File: src/rtl/cursor_blink_writer.sv
// cursor_blink_writer: blinks the paint cursor by alternately writing WHITE and the saved pixel colour, restoring on move/disable
module cursor_blink_writer #(
  parameter int ADDR_W = 11,
  parameter int COLOR_W = 3,
  parameter int CNT_W = 24,
  parameter int ON_TICKS = 5000000,
  parameter int OFF_TICKS = 5000000,
  parameter logic [COLOR_W-1:0] WHITE = '1
) (
  input  logic               clk,
  input  logic               rst,
  input  logic               enable,
  input  logic [ADDR_W-1:0]  cur_addr,
  output logic               mem_req,
  output logic               mem_we,
  output logic [ADDR_W-1:0]  mem_addr,
  output logic [COLOR_W-1:0] mem_wdata,
  input  logic [COLOR_W-1:0] mem_rdata,
  input  logic               mem_ack,
  output logic               cursor_on,
  output logic               phase_end,
  output logic               busy
);
  typedef enum logic [2:0] {IDLE, RD, ON_WR, ON_WAIT, OFF_WR, OFF_WAIT, RESTORE} state_t;
  state_t r_state, w_nxt;
  logic [ADDR_W-1:0] r_saved_addr, r_addr;
  logic [COLOR_W-1:0] r_saved_color, r_wdata;
  logic [CNT_W-1:0] r_cnt;
  logic r_req, r_we;
  logic w_ack, w_wait, w_abort, w_expire, w_issue;
  assign w_ack = r_req & mem_ack;
  assign w_wait = (r_state == ON_WAIT) || (r_state == OFF_WAIT);
  assign w_abort = w_wait & (~enable | (cur_addr != r_saved_addr));
  assign w_expire = r_cnt == ((r_state == ON_WAIT) ? CNT_W'(ON_TICKS - 1) : CNT_W'(OFF_TICKS - 1));
  // A new request starts only from a cycle with mem_req low, which also gives the idle gap after each ack
  assign w_issue = ~r_req & ((r_state == RD) || (r_state == ON_WR) || (r_state == OFF_WR) || (r_state == RESTORE));
  assign mem_req = r_req;
  assign mem_we = r_we;
  assign mem_addr = r_addr;
  assign mem_wdata = r_wdata;
  always_ff @(posedge clk) begin
    if (rst) begin
      r_state <= IDLE;
      r_cnt <= '0;
      r_saved_addr <= '0;
      r_saved_color <= '0;
      r_req <= 1'b0;
      r_we <= 1'b0;
      r_addr <= '0;
      r_wdata <= '0;
    end else begin
      r_state <= w_nxt;
      r_cnt <= (w_wait && w_nxt == r_state) ? r_cnt + 1'b1 : '0;
      if (r_state != RD && w_nxt == RD) r_saved_addr <= cur_addr;
      if (r_state == RD && w_ack) r_saved_color <= mem_rdata;
      if (w_issue) begin
        r_req <= 1'b1;
        r_we <= r_state != RD;
        r_addr <= r_saved_addr;
        r_wdata <= (r_state == ON_WR) ? WHITE : r_saved_color;
      end else if (w_ack) r_req <= 1'b0;
    end
  end
  // Move/disable outranks phase expiry in the wait states
  always_comb begin
    w_nxt = r_state;
    case (r_state)
      IDLE:     w_nxt = enable ? RD : IDLE;
      RD:       w_nxt = w_ack ? ON_WR : RD;
      ON_WR:    w_nxt = w_ack ? ON_WAIT : ON_WR;
      OFF_WR:   w_nxt = w_ack ? OFF_WAIT : OFF_WR;
      ON_WAIT:  w_nxt = w_abort ? RESTORE : w_expire ? OFF_WR : ON_WAIT;
      OFF_WAIT: w_nxt = w_abort ? RESTORE : w_expire ? ON_WR : OFF_WAIT;
      RESTORE:  w_nxt = w_ack ? (enable ? RD : IDLE) : RESTORE;
      default:  w_nxt = IDLE;
    endcase
  end
  always_comb begin
    phase_end = w_wait & w_expire & ~w_abort;
    cursor_on = r_state == ON_WAIT;
    busy = r_state != IDLE;
  end
endmodule

File: config.mk
export PLATFORM = ihp-sg13g2
export DESIGN_NAME = cursor_blink_writer
export DESIGN_NICKNAME = d
export VERILOG_FILES = /design/src/rtl/cursor_blink_writer.sv
export SDC_FILE = /design/constraint.sdc
export NUM_CORES = 1
export LEC_CHECK = 0
export BUFFER_PORTS_ARGS = -buffer_cell sg13g2_buf_2
export CAP_MARGIN = 10
export CORE_MARGIN = 25
export CORE_UTILIZATION = 45
export DETAILED_ROUTE_END_ITERATION = 10
export PLACE_DENSITY = 0.68
export SLEW_MARGIN = 20
export SYNTH_ARGS = -nofsm -noshare
export SYNTH_HDL_FRONTEND = slang
export SYNTH_SLANG_ARGS = --single-unit
File: constraint.sdc
create_clock -name clk -period 1.2 [get_ports clk]
set_input_delay 0.06 -clock clk [delete_from_list [all_inputs] [get_ports clk]]
set_output_delay 0.06 -clock clk [all_outputs]
set_load 0.02 [all_outputs]
=== After elaboration in Yosys (flattened, before gate mapping) ===
Index checks and enable logic that the tools add are counted.
W data, S select, Z words.

* Bits in registers: 57
* Bits of input ports: 18
* Output and inout bits: 19
* Logic and storage cells: 54

* Add/subtract/negate cells: 1
* Equal/unequal tests: 11
* Mux-type cells: 13
* Bitwise operators: 10
* Reduce and logical (&&, ||, !) cells: 11

{| class="wikitable"
|+ Operator list
! operator !! number
|-
| $add A24 B1 Y24 const B || 1
|-
| $eq A24 B23 Y1 const B || 1
|-
| $pmux W3 S7 || 1
|-
| $mux W3 || 6
|-
| $ne A11 B11 Y1 || 1
|-
| $eq A3 B3 Y1 const B || 3
|-
| $eq A3 B1 Y1 const B || 2
|-
| $eq A3 B2 Y1 const B || 2
|-
| $and A1 B1 Y1 || 5
|-
| $mux W1 || 5
|-
| $logic_or A1 B1 Y1 || 4
|-
| $not A1 Y1 || 4
|-
| $eq A3 B3 Y1 || 1
|-
| $logic_and A1 B1 Y1 || 3
|-
| $logic_not A3 Y1 || 1
|-
| $ne A3 B1 Y1 const B || 1
|-
| $reduce_bool A3 Y1 || 1
|-
| $mux W2 || 1
|-
| $reduce_bool A2 Y1 || 1
|-
| $reduce_or A2 Y1 || 1
|-
| $or A1 B1 Y1 || 1
|}

=== Depth between registers and ports, before layout ===
Gate-level depths: netlist of the first run.

* Word-level depth: 9
* Depth in mapped cells: 7
* Gate-level depth less buffers: 5

=== Worst setup path after synthesis of the first run ===
OpenSTA, ideal clock, no wires.

* Path kind: register to register
* Start point: reg r_cnt[0]
* End point: reg r_cnt[20]
* Setup time: 0.123 ns
* Arrival time: 1.052 ns
* Data required time: 1.077 ns
* Slack: 0.025 ns
* Stages on the path, launching flop included: 6
* Buffers on the path: 0
* Clock period less this slack: 1.175 ns
* Cells stage by stage: dfrbpq_1 -> nand4_1 -> nor3_2 -> nand3_1 -> or3_1 -> a21oi_1

* Longest elaborated chain between the ends: 8
* Elaborated cells on any way between the ends: 11
* Classes of those cells: add/sub: 1; eq/ne: 2; mux: 5; bitwise: 1; reduce/logical: 2

{| class="wikitable"
|+ RTL lines
! element !! line !! RTL
|-
| start, declared || 28 || <nowiki>logic [CNT_W-1:0] r_cnt;</nowiki>
|-
| start signal, assigned || 53 || <nowiki>r_cnt <= (w_wait && w_nxt == r_state) ? r_cnt + 1'b1 : '0;</nowiki>
|-
| $eq A24 B23 Y1 || 34 || <nowiki>assign w_expire = r_cnt == ((r_state == ON_WAIT) ? CNT_W'(ON_TICKS - 1) : CNT_W'(OFF_TICKS - 1));</nowiki>
|-
| $mux W3, on equally long branches (2 in series) || 73, 72 ||
|-
| $pmux W3 S7 || 67 || <nowiki>case (r_state)</nowiki>
|-
| $eq A3 B3 Y1 || 53 ||
|-
| $logic_and A1 B1 Y1 || 53 ||
|-
| $not A1 Y1 (no source line) || -- ||
|-
| $reduce_or A2 Y1 (no source line) || -- ||
|}

Several ways; a longest one is shown, not always the timed one.
A chain may end at the register's enable or synchronous reset.

=== Final worst setup path of the first run ===
* Start point: reg r_saved_addr[7]
* End point: out phase_end

* Longest elaborated chain between the ends: 5

{| class="wikitable"
|+ RTL lines
! element !! line !! RTL
|-
| start, declared || 26 || <nowiki>logic [ADDR_W-1:0] r_saved_addr, r_addr;</nowiki>
|-
| start signal, assigned || 54 || <nowiki>if (r_state != RD && w_nxt == RD) r_saved_addr <= cur_addr;</nowiki>
|-
| $ne A11 B11 Y1 || 33 || <nowiki>assign w_abort = w_wait & (~enable | (cur_addr != r_saved_addr));</nowiki>
|-
| $or A1 B1 Y1 || 33 ||
|-
| $and A1 B1 Y1 || 33 ||
|-
| $not A1 Y1 || 79 || <nowiki>phase_end = w_wait & w_expire & ~w_abort;</nowiki>
|-
| $and A1 B1 Y1 || 79 ||
|-
| end, declared || 21 || <nowiki>output logic phase_end,</nowiki>
|}

No other way between the ends.

==> out/qor.yml, run 1 <==
finish:
  fin_cells: 515
  syn2layout_area_growth_pct: 40.85
  num_antenna_cells: 0
  mostFrequentLayoutCells: "57 x tiehi, 57 x buf_1, 55 x nand2_1"
  final_core_util: 0.6546
  finalNetCount: 528
  fillCellCount: 571
  drive_gt1_frac: 0.2311
sta:
  period_needed_ps: 1413
  timing.hold.ws_ps: 59.54
  finalMaxSlewViolations: 0
  drv_fanout: 1
  max_slew.worst_pin.slew_ps: 203.2
  fin_worst_skew_ps: 3.809
  rsz0062_at_grt: "yes"
  max_slew_margin: 0.9189
  setup_slack_ps: -213.5
  setup_viol: 25
  fmax_ghz: 0.7075
  final_hold_viol_count: 0
  period_share: 1.178
worst_setup_path:
  path_cells: "xnor2_1, nand4_1, nor4_2, buf_2, and3_2, buf_8"
  critical-path-top-delay-family: "simple AND/OR/NAND/NOR gates"
  critPathKind: "reg2out"
  r2r_end: "r_cnt[21]$_SDFF_PP0_"
  rrSetupSlack_ps: -80
  cp-end-kind: "output pin"
  crit_path_start_kind: "flop"
  cp_num_buf_inv: 2
  path_depth: 6
  required_ps: 1140
  arrival_ps: 1350
  crit_fanout: 2
  worst_path_largest_cell_delay_ps: 200
  r2r_cells: 8
  crit_slowest_cell: "nand4_1"
  r2r-start: "r_saved_addr[7]$_SDFFE_PP0P_"
routing:
  drt_wl_total_um: 9871
  ant_nets: 0
  drc: 0
  top_layer: "Metal4"
  vias_per_cell: 5.058
  metal4_length_um: 155
  wl_metal2_um: 5629
  drt-pass1-iter-count: 4
  drtIter0Drc: 150
  vias: 2605
  wl_per_cell_um: 19.17
  wl_metal3_um: 4086
grt:
  grt.total_usage: 0.05547
  grt_pass1_wl_um: 16210
  grt-ovfl-total: 0
  grt_max_degree: 17
  grt_pass1_vias: 2772
  antenna_found_initial: 0
clock_network:
  htree_levels: 4
  clock_sinks: 57
  cts_tree: "built"
  path_clk_slew_ps: 30
  clockBufferDepth: 2
  cts_root_buf: "buf_4"
  clock_latency_ps: 330
  cts_buffers: 17
synth:
  yosys_warnings: 1
  syn-cell-area_mm2: 0.005313
  syn_area_per_cell_um2: 16.60
  synth_ff_type: "dfrbpq_1"
  ys_types: 29
  syn_inst: 320
  ys_seq_elements: 57
  synth_seq_area_share: 0.5256
min_path:
  hp-start: "enable"
  holdPathStages: 4
  holdPathEnd: "r_saved_addr[9]$_SDFFE_PP0P_"
  hp-class: "in2reg"
floorplan:
  die_h_um: 158.7
  ios: 37
  die_area_mm2: 0.02517
  die_w_um: 158.7
  initial_core_util: 0.4648
  rows: 28
  tap_cells: 0
  design.core.area_mm2: 0.01143
place:
  dp_hpwl_um: 7053
  place_congestion: 0.4773
  dp_cells: 458
  io_buffers: 36
power:
  p_sw_mw: 1.288
  ir_worst_vdd_mv: 8.392
  clkPwrFrac: 0.278
  p_leak_nw: 292.8
  p_comb_frac: 0.200
  p_int_mw: 4.370
  powerDensity_mw_per_mm2: 756.2
  p_seq_frac: 0.522
  switching_share: 0.2276
status:
  failed_checks: "max-fanout violations, negative setup slack"
  status: "finished, violations left"
job:
  cap_violations: 0
per-layer routing:
| metal | GRT usage | vias up |
|---|---|---|
| Metal5 | 0 | - |
| Metal4 | 0 | 0 |
| Metal3 | 0.08405 | 34 |
| Metal2 | 0.1446 | 1120 |
| Metal1 | - | 1451 |
cell families (layout without fill, tap and decap cells):
logic type,after synthesis,after routing,synth area share
DFF,57,57,0.5256
xor gates and xnor gates,33,33,0.09016
AOI/OAI and AO/OA,49,49,0.08708
buffers and inverters,24,163,0.03689
other,1,57,0.001366
and+or+nand+nor,152,152,0.2452
muxes,4,4,0.01366
how the worst max path moves through the flow:
stage	start	end	slack (ps)
2_1_floorplan	r_cnt[0]$_SDFF_PP0_	r_cnt[20]$_SDFF_PP0_	20
3_3_place_gp	r_cnt[3]$_SDFF_PP0_	r_state[2]$_SDFF_PP0_	3
3_5_place_dp	r_saved_addr[8]$_SDFFE_PP0P_	r_cnt[9]$_SDFF_PP0_	5
4_1_cts	r_cnt[12]$_SDFF_PP0_	phase_end	-210
5_1_grt	r_saved_addr[5]$_SDFFE_PP0P_	phase_end	-310
6_report	r_saved_addr[7]$_SDFFE_PP0P_	phase_end	-210
layout make-up:
class                           count  area [µm²]  area share
Clock inverter                      7       38.10    0.005092
Timing Repair Buffer              127        1299      0.1736
Sequential cell                    57        2812      0.3758
Inverter                           12       67.13    0.008972
Tie cell                           57       413.7     0.05529
Clock buffer                       17       391.9     0.05238
Multi-Input combinational cell    238        2460      0.3288
cells in the mapped netlist (6+ instances only):
cell      count  area (µm²)
inv_1        12       65.32
nand2_1      58       420.9
nor2_1       32       232.2
a21oi_1      32       290.3
dfrbpq_1     57        2792
o21ai_1      13       117.9
nand2b_1      6       54.43
buf_1         7       50.80
nand4_1      10       108.9
xnor2_1      21       304.8
nand3_1      15       136.1
or2_1         6       54.43
xor2_1       12       174.2
power groups by stage:
| stage | combinational (mW) | sequential [mW] | clock, mW |
|---|---|---|---|
| 2_1_floorplan | 0.586 | 3.05 | 0 |
| 3_3_place_gp | 1.05 | 2.97 | 0 |
| 3_5_place_dp | 1.06 | 2.98 | 0 |
| 4_1_cts | 1.11 | 2.95 | 1.62 |
| 5_1_grt | 1.26 | 2.97 | 1.70 |
| 6_report | 1.13 | 2.96 | 1.57 |
what timing repair did:
action                     4_1_cts  5_1_grt
setup endpoints to repair        5       36
hold endpoints to repair        19        0
gates resized for setup         11       51
pin swaps                        8       35
hold buffers                    16        0
setup buffers                   13       12
per-stage QoR:
| step | cell area (µm²) | setup WS, ps | TNS [ps] | power (mW) |
|---|---|---|---|---|
| 2_1_floorplan | 5719 | 24.53 | 0 | 3.637 |
| 3_5_place_dp | 6381 | 4.670 | 0 | 4.038 |
| 3_3_place_gp | 6381 | 3.492 | 0 | 4.024 |
| 5_1_grt | 7483 | -310.8 | -4289 | 5.930 |
| 4_1_cts | 7218 | -210.3 | -625.3 | 5.682 |
| 6_report | 7483 | -213.5 | -1911 | 5.658 |
worst min-delay path, stage by stage:
cell and delay [ps]:
buf_2 80, and3_2 120, nand2_1 40, a21oi_1 50
flip-flops by register name, summed over array words and instances, names as in the netlist:
signal / count
r_state: 3
mem_we: 1
r_cnt: 24
r_saved_addr: 11
mem_addr: 11
mem_wdata: 3
mem_req: 1
r_saved_color: 3
Power figures use the tool's default switching activity.
==> run 2: changes to the inputs <==
--- a/config.mk
+++ b/config.mk
@@ -11,6 +11,7 @@
 export CORE_UTILIZATION = 45
 export DETAILED_ROUTE_END_ITERATION = 10
 export PLACE_DENSITY = 0.68
+export RECOVER_POWER = 100
 export SLEW_MARGIN = 20
 export SYNTH_ARGS = -nofsm -noshare
 export SYNTH_HDL_FRONTEND = slang
==> run 2 against run 1 <==
  * The run still ends with max-fanout violations, negative setup slack unresolved
  * First-iteration DRC count up 6.0%
  * Setup slack worse by 1.3 ps
  * Global-route usage unchanged
  * Total power down 1.6%
  * Register-to-register slack about the same
  * Wire length down 0.51%
  * Final area down 0.68%
==> out/qor.yml, run 2 (same netlist as run 1, synthesis figures left out) <==
min_path:
  hp-start: "enable"
  holdPathEnd: "r_saved_addr[9]$_SDFFE_PP0P_"
  holdPathStages: 4
  hp-class: "in2reg"
routing:
  drtIter0Drc: 159
  metal4_length_um: 167
  ant_nets: 0
  vias: 2611
  wl_metal2_um: 5588
  drc: 0
  drt-pass1-iter-count: 4
  wl_per_cell_um: 19.07
  drt_wl_total_um: 9821
  wl_metal3_um: 4066
  vias_per_cell: 5.070
finish:
  mostFrequentLayoutCells: "75 x buf_1, 57 x tiehi, 56 x nand2_1"
  fillCellCount: 584
  drive_gt1_frac: 0.1922
  regMostFlops: "r_cnt"
  fin_cells: 515
  largest_register_ffs: 24
  post-route-cell-area_mm2: 0.007432
  mostFrequentLayoutCell: "buf_1"
  syn2layout_area_growth_pct: 39.89
  finalNetCount: 528
  ff_latch_area_mm2: 0.002812
  num_antenna_cells: 0
  multi_input_area_mm2: 0.002457
worst_setup_path:
  required_ps: 1140
  critPathKind: "reg2out"
  crit_fanout: 2
  cp-end-kind: "output pin"
  r2r_end: "r_cnt[20]$_SDFF_PP0_"
  rrSetupSlack_ps: -90
  r2r-start: "r_saved_addr[7]$_SDFFE_PP0P_"
  r2r_cells: 8
  arrival_ps: 1350
  crit_path_start_kind: "flop"
  crit_start: "r_saved_addr[7]$_SDFFE_PP0P_"
place:
  io_buffers: 36
  place_congestion: 0.4773
  place_area_mm2: 0.006381
  dp_cells: 458
  dp_hpwl_um: 7053
floorplan:
  initial_core_util: 0.4648
  die_w_um: 158.7
  die_h_um: 158.7
  ios: 37
  die_area_mm2: 0.02517
  design.core.area_mm2: 0.01143
  tap_cells: 0
  rows: 28
status:
  failed_checks: "max-fanout violations, negative setup slack"
  status: "finished, violations left"
grt:
  grt-ovfl-total: 0
  grt.total_usage: 0.05547
  antenna_found_initial: 0
  grt_pass1_wl_um: 16210
  grt_max_degree: 17
  grt_pass1_vias: 2772
clock_network:
  path_clk_slew_ps: 30
  clock_sinks: 57
  cts_tree: "built"
  clock_latency_ps: 330
  cts_buffers: 17
  clockBufferDepth: 2
  cts_root_buf: "buf_4"
  htree_levels: 4
sta:
  period_share: 1.179
  drv_fanout: 1
  rsz0062_at_grt: "yes"
  max_slew.worst_pin.slew_ps: 203.5
  fmax_ghz: 0.7068
  final_hold_viol_count: 0
  setup_viol: 26
  setup_slack_ps: -214.8
  fin_worst_skew_ps: 3.758
  max_slew_margin: 0.9188
  finalMaxSlewViolations: 0
  period_needed_ps: 1415
job:
  cap_violations: 0
power:
  p_leak_nw: 292.6
  ir_worst_vdd_mv: 7.866
  powerDensity_mw_per_mm2: 749.4
==> run 2: cell types whose count changed in the layout (fill, tap and decap cells not counted) <==
cell / before / now
and3_2: 2 / 1
nand2_1: 55 / 56
buf_2: 45 / 28
buf_1: 57 / 75
and3_1: 2 / 3
nand2_2: 3 / 2
buf_8: 22 / 21
==> run 2: layout make-up <==
cell class | count | share of cell area
sequential | 57 | 0.3784
timing repair buffer | 127 | 0.1685
clock inverter | 7 | 0.005127
multi-input combinational | 238 | 0.3306
clock buffer | 17 | 0.05273
inverter | 12 | 0.009033
tie | 57 | 0.05566
==> run 2: critical path, cell delays in order, from the launching register on <==
cell and delay, ps:
dfrbpq_2 190, xnor2_1 90, nand4_1 210, nor4_2 200, buf_2 120, and3_2 150
buf_8 80
==> run 2: worst max path at each step <==
| stage | cells past startpoint | slack [ps] | end |
|---|---|---|---|
| 6_report | 6 | -210 | phase_end |
| 5_1_grt | 6 | -310 | phase_end |
| 4_1_cts | 6 | -210 | phase_end |
| 3_5_place_dp | 7 | 5 | r_cnt[9]$_SDFF_PP0_ |
| 3_3_place_gp | 7 | 3 | r_state[2]$_SDFF_PP0_ |
| 2_1_floorplan | 5 | 20 | r_cnt[20]$_SDFF_PP0_ |
==> run 2: metrics by stage <==
stage | hold slack, ps | power [mW] | setup slack, ps | util | TNS [ps]
floorplan | 165.8 | 3.637 | 24.53 | - | 0
global placement | 244.3 | 4.024 | 3.492 | 0.5583 | 0
detailed placement | 245.1 | 4.038 | 4.670 | 0.5583 | 0
CTS | 47.67 | 5.682 | -210.3 | 0.6314 | -625.3
global route | 62.77 | 5.847 | -310.8 | 0.6502 | -4555
finish | 70.98 | 5.569 | -214.8 | 0.6502 | -1961
==> run 2: metal layers <==
metal,GRT usage,up-vias,part of all wire
Metal5,0,-,0
Metal1,-,1453,-
Metal3,0.08405,41,0.41
Metal4,0,0,0.017
Metal2,0.1446,1117,0.57
==> run 2: what timing repair did <==
action | in CTS | in global routing
pin swaps | 8 | 35
gates resized for setup | 11 | 51
setup endpoints to repair | 5 | 36
hold buffers | 16 | 0
endpoints found under the hold margin | 19 | 0
setup buffers | 13 | 12
==> run 2: report_power, final <==
group	internal (mW)	total, mW	switching (mW)
clock network	1.02	1.57	0.551
logic	0.398	1.05	0.648
registers	2.88	2.95	0.0753
total	4.30	5.57	1.27
